===== config.mk =====
export PLATFORM = ihp-sg13g2
export DESIGN_NAME = pc_sequencer
export DESIGN_NICKNAME = d
export VERILOG_FILES = /design/src/rtl/fm_pkg.sv /design/src/rtl/pc_stack.sv /design/src/rtl/pc_sequencer.sv
export SDC_FILE = /design/constraint.sdc
export NUM_CORES = 1
export LEC_CHECK = 0
export ABC_AREA = 1
export BUFFER_PORTS_ARGS = -buffer_cell sg13g2_buf_2
export CAP_MARGIN = 20
export CORE_AREA = 18 18 81 84
export CTS_BUF_LIST = sg13g2_buf_8
export DETAILED_ROUTE_END_ITERATION = 8
export DIE_AREA = 0 0 99 102
export GPL_ROUTABILITY_DRIVEN = 0
export PLACE_DENSITY = 0.85
export SLEW_MARGIN = 20
export SYNTH_ARGS = -nofsm -noshare
export SYNTH_HDL_FRONTEND = slang
export SYNTH_SLANG_ARGS = --single-unit
export TNS_END_PERCENT = 20

===== constraint.sdc =====
create_clock -name clk -period 1.2 [get_ports clk]
set_clock_uncertainty 0.05 [all_clocks]
set_input_delay 0.06 -clock clk [delete_from_list [all_inputs] [get_ports clk]]
set_output_delay 0.06 -clock clk [all_outputs]
set_load 0.1 [all_outputs]

===== src/rtl/fm_pkg.sv =====
// fm_pkg: shared types for the program-counter sequencer
package fm_pkg;
    localparam int PC_W_DEFAULT = 8;
    typedef logic [PC_W_DEFAULT-1:0] pc_t;
    typedef enum logic [1:0] {IDLE, RUN, HALTED} seq_state_t;
endpackage


===== src/rtl/pc_stack.sv =====
// pc_stack: LIFO return-address stack; push when full and pop when empty are dropped
module pc_stack #(
    parameter int W = 8,
    parameter int DEPTH = 4
) (
    input  logic         clk,
    input  logic         reset,
    input  logic         push,
    input  logic         pop,
    input  logic [W-1:0] din,
    output logic [W-1:0] dout,
    output logic         full,
    output logic         empty
);
    localparam int CW = $clog2(DEPTH + 1);
    localparam int AW = (DEPTH > 1) ? $clog2(DEPTH) : 1;
    logic [W-1:0] mem [DEPTH];
    logic [CW-1:0] cnt;
    logic [AW-1:0] wr_idx, top_idx;
    assign wr_idx = AW'(cnt);
    assign top_idx = AW'(cnt - 1'b1);
    assign full = cnt == CW'(DEPTH);
    assign empty = cnt == '0;
    assign dout = mem[top_idx];
    // entry storage, written at the current fill level
    always_ff @(posedge clk) begin
        if (push && !full)
            mem[wr_idx] <= din;
    end
    // fill level; reset empties the stack
    always_ff @(posedge clk) begin
        if (reset)
            cnt <= '0;
        else if (push && !full)
            cnt <= cnt + 1'b1;
        else if (pop && !empty)
            cnt <= cnt - 1'b1;
    end
endmodule


===== src/rtl/pc_sequencer.sv =====
// pc_sequencer: IDLE/RUN/HALTED program counter; optional return stack under PC_STACK_EN
module pc_sequencer
    import fm_pkg::*;
#(
    parameter int PC_W = PC_W_DEFAULT,
    parameter int STACK_DEPTH = 4
) (
    input  logic            clk,
    input  logic            reset,
    input  logic            start,
    input  logic [PC_W-1:0] start_addr,
    input  logic            halt,
    input  logic            stall,
    input  logic            jump_en,
    input  logic [PC_W-1:0] jump_addr,
    input  logic            branch_en,
    input  logic [7:0]      branch_off,
    input  logic            call_en,
    input  logic            ret_en,
    output logic [PC_W-1:0] pc,
    output logic            busy,
    output logic            done,
    output logic            stack_err
);
    seq_state_t state, state_next;
    logic [PC_W-1:0] pc_next, pc_inc, pc_br;
    assign pc_inc = pc + PC_W'(1);
    assign pc_br = pc + PC_W'($signed(branch_off));
`ifdef PC_STACK_EN
    logic push, pop, full, empty, err_set;
    logic [PC_W-1:0] dout;
    pc_stack #(.W(PC_W), .DEPTH(STACK_DEPTH)) u_stack (
        .clk(clk),
        .reset(reset),
        .push(push),
        .pop(pop),
        .din(pc_inc),
        .dout(dout),
        .full(full),
        .empty(empty)
    );
    // sticky stack fault, cleared only by reset
    always_ff @(posedge clk) begin
        if (reset)
            stack_err <= 1'b0;
        else if (err_set)
            stack_err <= 1'b1;
    end
`else
    logic unused_ctl;
    assign unused_ctl = call_en | ret_en | (STACK_DEPTH == 0);
    assign stack_err = 1'b0;
`endif
    // state, pc and status flags all registered; reset overrides everything
    always_ff @(posedge clk) begin
        if (reset) begin
            state <= IDLE;
            pc <= '0;
            busy <= 1'b0;
            done <= 1'b0;
        end else begin
            state <= state_next;
            pc <= pc_next;
            busy <= state_next == RUN;
            done <= state_next == HALTED;
        end
    end
    // start launches from IDLE or HALTED; halt is the only way out of RUN
    always_comb begin
        state_next = (state == RUN) ? (halt ? HALTED : RUN) : (start ? RUN : state);
    end
    // one pc action per cycle in fixed priority; controls other than start only act in RUN
    always_comb begin
        pc_next = pc;
`ifdef PC_STACK_EN
        push = 1'b0;
        pop = 1'b0;
        err_set = 1'b0;
`endif
        if (state != RUN)
            pc_next = start ? start_addr : pc;
        else if (halt || stall)
            pc_next = pc;
`ifdef PC_STACK_EN
        else if (call_en) begin
            pc_next = jump_addr;
            push = !full;
            err_set = full;
        end else if (ret_en) begin
            pc_next = empty ? pc_inc : dout;
            pop = !empty;
            err_set = empty;
        end
`endif
        else if (jump_en)
            pc_next = jump_addr;
        else if (branch_en)
            pc_next = pc_br;
        else
            pc_next = pc_inc;
    end
endmodule


==> reports/qor.txt, run 1 <==
outcome = finished with violations
violated checks = setup timing
crit path DAT = 1.20 ns
Power Total = 1.353 mW
Setup TNS = -0.08879 ns
DRC violations left = 0
Gate power share = 32.9%
CTS Buffer Depth = 2
total core area = 4010 µm²
FMAX = 799.1 MHz
Ports = 44
vias in the first global route = 1067
Seq/Total Area, Yosys = 35.26%
Via-to-Cell Ratio = 5.235
Int Power = 934.8 µW
post-synthesis register bit count = 12
unrepaired setup endpoints after global routing = true
Tapcells = 0
power per cell area = 549.4 nW/µm²
# hold bufs at CTS = 0
Clock Sink Count = 12
P_sw = 417.9 µW
routed len/inst = 21.09 µm
NumNets Final = 247
Max FO, Critical Path = 3
grt total ovfl = 0
Final Hold Viols = 0
max-slew violations = 0
largest net degree at the start of global routing = 9
critical path capture point type = register
Port Buffer Count = 40
Area Overhead vs Synth = 47.66%
Clock Latency Late Sink = 0.13 ns
Critical Path RT = 1.15 ns
Syn Area/Cell = 13.45 µm²
DP HPWL = 3635 µm
Root Driver = buf_8
Cell Rows = 17
dpl ws = -0.1023 ns
synthesized cell area = 1667 µm²
Leak Pwr = 110.1 nW
CTS H-tree depth = 1
min-delay worst type = in2reg
Max-Slew Margin vs Limit = 91.22%
max-fanout violation count = 0
min cycle time layout = 1.251 ns
share of cells above drive strength 1 = 35.68%
Total GRT Usage = 6.206%
Distinct cells, synth = 23
Synth warnings = 1
worst setup margin = -0.05140 ns
die area = 10100 µm²
Finished Core Util = 61.40%
post-route ant nets = 0
CTS buffer count = 3
synthesized instance count = 124
DRT Wirelength = 4492 µm
global-route wire length before repair = 6854 µm
Iteration-0 DRC Markers = 58
placed cells = 196
die height = 102 µm
clock-pin slew on the worst setup and hold paths = 0.03 ns
DR vias = 1115
CTS tree = done
Die Span X = 99 µm
final setup fails = 3
max_cap viols = 0
fin crit share = 104.3%
sequential power share = 45.4%
switch share = 30.89%
DRT Pass-1 Iters = 4
actual slew at the worst max-slew pin = 0.2202 ns
WS Path Type = reg2reg
Startpoint Class = register
Initial Utilization = 41.58%
fin cells = 213
diodes inserted = 0
initial antenna violation count = 0
share of total power in the clock network = 21.6%
Max VDD drop = 4477 µV
[power by group through the flow]
stage	clock network (mW)	registers, mW	logic [mW]
finish	0.293	0.615	0.445
global route	0.312	0.618	0.481
CTS	0.297	0.615	0.415
detailed placement	0	0.619	0.409
global placement	0	0.618	0.393
floorplan	0	0.740	0.162
[critical path, cell delays in order, from the launching register on]
cell	delay, ns
dfrbpq_2	0.19
nand3_1	0.10
nor2b_2	0.12
nand2_2	0.04
nand2_2	0.06
nand2_2	0.04
nand2_2	0.05
nand2_2	0.04
nand2_2	0.05
nand2_2	0.03
nand2_2	0.06
nand2_2	0.04
nand3_1	0.07
nand3_1	0.07
nand2_2	0.05
a21oi_2	0.06
[what timing repair did]
action | in CTS | in global routing
gates resized for setup | 2 | 6
endpoints found under the hold margin | 0 | 0
setup endpoints to repair | 3 | 7
setup buffers | 3 | 10
pin swaps | 2 | 4
[cell usage after synthesis (all sizes together)]
cell	number	area share, %
a21oi	26	15
nand2	16	9.8
o21ai	16	8.7
inv	13	4.4
dfrbpq	12	35
nand3	8	4.4
nor2b	6	4.4
xnor2	6	5.2
a21o	5	3.8
nor2	5	2.4
buf	4	2.8
a22oi	2	1.3
nor3	2	1.1
tiehi	1	0.44
tielo	1	0.44
xor2	1	0.87
[cell families (layout without fill, tap and decap cells)]
logic type                count (synthesis)  count (layout)  synth area share, %
xor gates and xnor gates                  7               7                6.094
AOI/OAI and AO/OA                        49              49                28.61
and+or+nand+nor                          37              37                21.98
buffers and inverters                    17              95                7.182
DFF                                      12              12                35.26
other                                     2              13               0.8706
[sequential cells by signal, summed over array words and instances, names as in the netlist]
| signal | count |
|---|---|
| busy | 1 |
| done | 1 |
| pc | 8 |
| state | 2 |
[cells in the final DEF (no fill, tap or decap)]
cell type and n:
tielo 1, a21oi_1 22, nand2_2 14, a21oi_2 4, a21o_1 5, buf_1 37, buf_2 40, inv_1 11
o21ai_1 16, a22oi_1 2, xnor2_1 6, tiehi 12, buf_8 4, nor2b_1 1, nor2_1 4, inv_2 2
dfrbpq_1 7, nor2_2 1, nand2_1 2, inv_4 1, nand3_1 8, xor2_1 1, nor2b_2 5, nor3_1 2
dfrbpq_2 5
[worst paths after layout]
| kind | startpoint | endpoint | slack (ns) | depth (start not counted) |
|---|---|---|---|---|
| worst min register to register | pc[3] | pc[3] | 0.31 | 2 |
| worst max-delay path | pc[2] | pc[7] | -0.05 | 15 |
| worst max register to register | pc[2] | pc[7] | -0.05 | 15 |
| worst min-delay path | reset | state[0] | 0.03 | 2 |
[layout make-up]
| cell class | instances | area [µm²] |
|---|---|---|
| fill | 235 | 1548 |
| multi-input combinational | 93 | 959.8 |
| timing repair buffer | 78 | 655.0 |
| sequential | 12 | 596.9 |
| tie | 13 | 94.35 |
| inverter | 13 | 79.83 |
| clock buffer | 3 | 70.76 |
| clock inverter | 1 | 5.443 |
[stage by stage]
stage	instance area [µm²]	hold WS, ns
6_report	2462	0.02787
5_1_grt	2462	0.02965
4_1_cts	2362	0.02423
3_5_place_dp	2257	0.1607
3_3_place_gp	2257	0.1586
2_1_floorplan	1760	0.06585
[routing by layer]
| metal | up-vias | track usage [%] | wire, µm |
|---|---|---|---|
| Metal4 | 0 | 0 | 176 |
| Metal3 | 45 | 7.952 | 1620 |
| Metal5 | - | 0 | 0 |
| Metal2 | 477 | 17.91 | 2695 |
| Metal1 | 593 | - | - |
No activity file was read; power rests on OpenSTA's default activity.
==> run 2: changes to the inputs <==
--- a/config.mk
+++ b/config.mk
@@ -14,6 +14,7 @@
 export DIE_AREA = 0 0 99 102
 export GPL_ROUTABILITY_DRIVEN = 0
 export PLACE_DENSITY = 0.85
+export SETUP_SLACK_MARGIN = 0.2
 export SLEW_MARGIN = 20
 export SYNTH_ARGS = -nofsm -noshare
 export SYNTH_HDL_FRONTEND = slang
==> run 2 against run 1 <==
The flow still finishes with violations (setup timing); cell count is the same; via count shrank 0.63%; clock power is essentially flat; register-to-register slack is essentially flat; sequential share of layout area shrank 0.11 points; core utilization grew 0.27 points; combinational power is essentially flat; global-route usage is the same; cell area grew 0.44%; count of clock-buffer cells in the layout is the same; hold slack is essentially flat; critical endpoint unchanged.
==> reports/qor.txt, run 2 (synthesis results as in run 1) <==
outcome = finished with violations
violated checks = setup timing
max_cap viols = 0
max-slew violations = 0
critical path capture point type = register
DRT Pass-1 Iters = 4
CTS tree = done
most common cell after layout, fill and taps aside = buf_2
initial antenna violation count = 0
CP max stage cell = dfrbpq_2
grt total ovfl = 0
largest net degree at the start of global routing = 9
Biggest register = pc
Tapcells = 0
unrepaired setup endpoints after global routing = true
Max FO, Critical Path = 3
Top Registers = pc: 8 flops, state: 2 flops
DR vias = 1108
most frequent CP cell = nand2_2
Max VDD drop = 4452 µV
actual slew at the worst max-slew pin = 0.2194 ns
Total GRT Usage = 6.206%
WS Path Type = reg2reg
fin crit share = 103.2%
Largest stage delay, worst path = 0.19 ns
max-fanout violation count = 0
Root Driver = buf_8
final setup fails = 2
routed len/inst = 21.14 µm
cells along the critical path = nand3_1 > nor2b_2 > nand2_2 > nand2_2 > nand2_2 > nand2_2 > nand2_2 > nand2_2 > nand2_2 > nand2_2 > nand2_2 > nand3_1 > nand3_1 > nand2_2 > a21oi_2
Via-to-Cell Ratio = 5.202
FMAX = 807.4 MHz
post-route ant nets = 0
min-delay worst type = in2reg
Cell Rows = 17
Max-Slew Margin vs Limit = 91.25%
Die Span X = 99 µm
CTS H-tree depth = 1
Iteration-0 DRC Markers = 40
min cycle time layout = 1.239 ns
Critical Path RT = 1.15 ns
flip-flop count of the largest register after layout = 8
CTS buffer count = 3
CTS Buffer Depth = 2
Ports = 44
Multi-input gate area = 968.9 µm²
most frequent cells in the layout = buf_2, buf_1, a21oi_1
die height = 102 µm
share of cells above drive strength 1 = 37.09%
NumNets Final = 247
die area = 10100 µm²
Final Hold Viols = 0
Clock Sink Count = 12
Leak Pwr = 110.4 nW
crit path DAT = 1.19 ns
diodes inserted = 0
vias in the first global route = 1071
Power Total = 1.354 mW
clock-pin slew on the worst setup and hold paths = 0.03 ns
worst setup margin = -0.03862 ns
sequential cell area = 596.9 µm²
WHS = 0.02788 ns
dpl ws = -0.1023 ns
Area Overhead vs Synth = 48.31%
Worst Path Buf+Inv = 0
total core area = 4010 µm²
Port Buffer Count = 40
delay-heaviest family, CP = simple AND/OR/NAND/NOR gates
DRC violations left = 0
Startpoint Class = register
fill count = 231
DP HPWL = 3635 µm
global-route wire length before repair = 6854 µm
# hold bufs at CTS = 0
power per cell area = 547.5 nW/µm²
Initial Utilization = 41.58%
DRT Wirelength = 4502 µm
Clock Latency Late Sink = 0.13 ns
==> run 2: cell types whose count changed in the layout (fill, tap and decap cells not counted) <==
| cell | previous run | this run |
|---|---|---|
| a21oi_1 | 22 | 21 |
| a21oi_2 | 4 | 5 |
| inv_1 | 11 | 10 |
| inv_2 | 2 | 3 |
| nor2_1 | 4 | 3 |
| nor2_2 | 1 | 2 |
==> run 2: routing by layer <==
metal	wire, µm	share of wire, %	vias up	GRT usage (%)
Metal3	1604	36	44	7.952
Metal4	192	4.3	0	0
Metal2	2705	60	471	17.91
Metal1	-	-	593	-
Metal5	0	0	-	0
==> run 2: final timing paths <==
check / start / to / slack [ns] / cells past startpoint
worst max-delay path: pc[2] / pc[7] / -0.04 / 15
worst min-delay path: reset / state[0] / 0.03 / 2
worst max register to register: pc[2] / pc[7] / -0.04 / 15
worst min register to register: pc[3] / pc[3] / 0.31 / 2
==> run 2: layout make-up <==
class                      count  area share [%]
multi-input combinational     93           39.18
sequential                    12           24.14
inverter                      13           3.302
tie                           13           3.815
clock buffer                   3           2.861
clock inverter                 1          0.2201
timing repair buffer          78           26.49
==> run 2: report_power, final <==
group / switching, mW / internal, mW
registers: 0.0189 / 0.596
logic: 0.295 / 0.153
clock network: 0.104 / 0.187
==> run 2: timing repair <==
action	4_1_cts	5_1_grt
setup endpoints to repair	8	8
gates resized for setup	3	8
pin swaps	4	7
cloned	0	0
hold endpoints to repair	0	0
setup buffers	3	10
==> run 2: through the flow <==
step | cell area, µm² | util [%] | TNS (ns) | cells
6_report | 2473 | 61.67 | -0.04874 | 213
5_1_grt | 2473 | 61.67 | -0.6109 | 213
3_5_place_dp | 2257 | 56.29 | -0.2183 | 196
2_1_floorplan | 1760 | - | -0.4961 | 135
3_3_place_gp | 2257 | 56.29 | -0.01070 | 196
4_1_cts | 2366 | 59.00 | -0.05033 | 203
==> run 3: changes to the inputs <==
--- a/config.mk
+++ b/config.mk
@@ -13,8 +13,9 @@
 export DETAILED_ROUTE_END_ITERATION = 8
 export DIE_AREA = 0 0 99 102
 export GPL_ROUTABILITY_DRIVEN = 0
+export GPL_TIMING_DRIVEN = 1
 export PLACE_DENSITY = 0.85
-export SETUP_SLACK_MARGIN = 0.2
+export SETUP_SLACK_MARGIN = 0.4
 export SLEW_MARGIN = 20
 export SYNTH_ARGS = -nofsm -noshare
 export SYNTH_HDL_FRONTEND = slang
==> run 3 against run 2 <==
The flow still finishes with violations (setup timing); combinational power is essentially flat; critical endpoint unchanged; core utilization shrank 0.14 points; clock power about the same; non-clock buffer count is the same; sequential share of layout area is 0.053 points higher; hold slack hardly changed; first-iteration DRC count increased by 43%; routed wire length fell by 0.78%.
==> reports/qor.txt, run 3 (synthesis results as in run 1) <==
outcome = finished with violations
violated checks = setup timing
grt total ovfl = 0
DRT Wirelength = 4467 µm
final instance area = 2468 µm²
Setup TNS = -0.04798 ns
Max FO, Critical Path = 3
total core area = 4010 µm²
Largest stage delay, worst path = 0.19 ns
DP Area = 2257 µm²
Finished Core Util = 61.54%
worst reg2reg path startpoint = pc[2]
DR vias = 1107
switch share = 30.74%
fin cells = 213
# hold bufs at CTS = 0
Clock Sink Count = 12
CTS H-tree depth = 1
Biggest register = pc
most common cell after layout, fill and taps aside = buf_2
initial antenna violation count = 0
CTS tree = done
Power Total = 1.350 mW
Leak Pwr = 110.3 nW
diodes inserted = 0
Reg2Reg Setup Slack = -0.04 ns
Final Hold Viols = 0
Startpoint Class = register
Cell Rows = 17
largest net degree at the start of global routing = 9
die area = 10100 µm²
Port Buffer Count = 40
worst setup margin = -0.03682 ns
vias in the first global route = 1067
placed cells = 196
sequential power share = 45.6%
max-fanout violation count = 0
min-delay worst type = in2reg
HP Start = reset
crit path DAT = 1.19 ns
Iteration-0 DRC Markers = 57
Total GRT Usage = 6.195%
DRC violations left = 0
routed len/inst = 20.97 µm
Die Span X = 99 µm
most frequent CP cell = nand2_2
flip-flop count of the largest register after layout = 8
DRT Pass-1 Iters = 4
Hold Path End = state[0]
CTS buffer count = 3
min cycle time layout = 1.237 ns
P_sw = 415.1 µW
most frequent cells in the layout = buf_2, buf_1, a21oi_1
Clock Latency Late Sink = 0.13 ns
NumNets Final = 247
DP HPWL = 3635 µm
dpl ws = -0.1023 ns
fin crit share = 103.1%
WS Path Type = reg2reg
cells along the critical path = nand3_1 > nor2b_2 > nand2_2 > nand2_2 > nand2_2 > nand2_2 > nand2_2 > nand2_2 > nand2_2 > nand2_2 > nand2_2 > nand3_1 > nand3_1 > nand2_2 > a21oi_2
CP max stage cell = dfrbpq_2
Gate power share = 33.0%
Ports = 44
FMAX = 808.5 MHz
Tapcells = 0
Initial Utilization = 41.58%
Via-to-Cell Ratio = 5.197
actual slew at the worst max-slew pin = 0.2193 ns
max_cap viols = 0
post-route ant nets = 0
share of cells above drive strength 1 = 36.62%
share of total power in the clock network = 21.5%
final setup fails = 2
max-slew violations = 0
CTS Buffer Depth = 2
Critical Path RT = 1.15 ns
clock-pin slew on the worst setup and hold paths = 0.03 ns
Max-Slew Margin vs Limit = 91.25%
critical path capture point type = register
global-route wire length before repair = 6840 µm
Top Registers = pc: 8 flops, state: 2 flops
fill count = 233
Hold Path Stages = 2
reg2reg path depth = 15
Root Driver = buf_8
power per cell area = 547.2 nW/µm²
unrepaired setup endpoints after global routing = true
RR Endpoint = pc[7]
die height = 102 µm
Area Overhead vs Synth = 47.99%
WHS = 0.02768 ns
Max VDD drop = 4406 µV
Int Power = 935.1 µW
run 3: metal layers:
| layer | vias up | part of all wire, % | global-route usage (%) | wire length, µm |
|---|---|---|---|---|
| Metal5 | - | 0 | 0 | 0 |
| Metal3 | 40 | 36 | 7.915 | 1614 |
| Metal2 | 474 | 60 | 17.91 | 2692 |
| Metal1 | 593 | - | - | - |
| Metal4 | 0 | 3.6 | 0 | 159 |
run 3: final cells by class:
type | count | area, µm² | area share (%)
repair buffers | 78 | 655.0 | 26.54
clock buffers | 3 | 70.76 | 2.868
flip-flops and latches | 12 | 596.9 | 24.19
clock inverters | 1 | 5.443 | 0.2206
tie cells | 13 | 94.35 | 3.824
multi-input cells | 93 | 963.5 | 39.04
inverters | 13 | 81.65 | 3.309
run 3: worst max path at each step:
stage,startpoint,endpoint,slack (ns)
2_1_floorplan,pc[2],pc[7],-0.21
3_3_place_gp,branch_en,pc[7],-0.007
3_5_place_dp,branch_en,pc[7],-0.10
4_1_cts,pc[2],pc[7],-0.04
5_1_grt,pc[2],pc[7],-0.17
6_report,pc[2],pc[7],-0.04
run 3: power groups by stage:
stage,clock (mW),combinational [mW],sequential [mW]
detailed placement,0,0.409,0.619
global route,0.312,0.482,0.619
CTS,0.297,0.417,0.615
finish,0.290,0.445,0.615
floorplan,0,0.162,0.740
global placement,0,0.393,0.618
run 3: worst max-delay path: cells and delay by family, from the launching register on:
family / cells / cell delay (ns)
simple gates: 14 / 0.80
compound gates: 1 / 0.06
flops: 1 / 0.19
run 3: timing repair:
item                                    CTS  global route
endpoints found under the setup margin   11             8
pin swaps                                 7             8
gates resized for setup                   5             5
setup buffers                             3            10
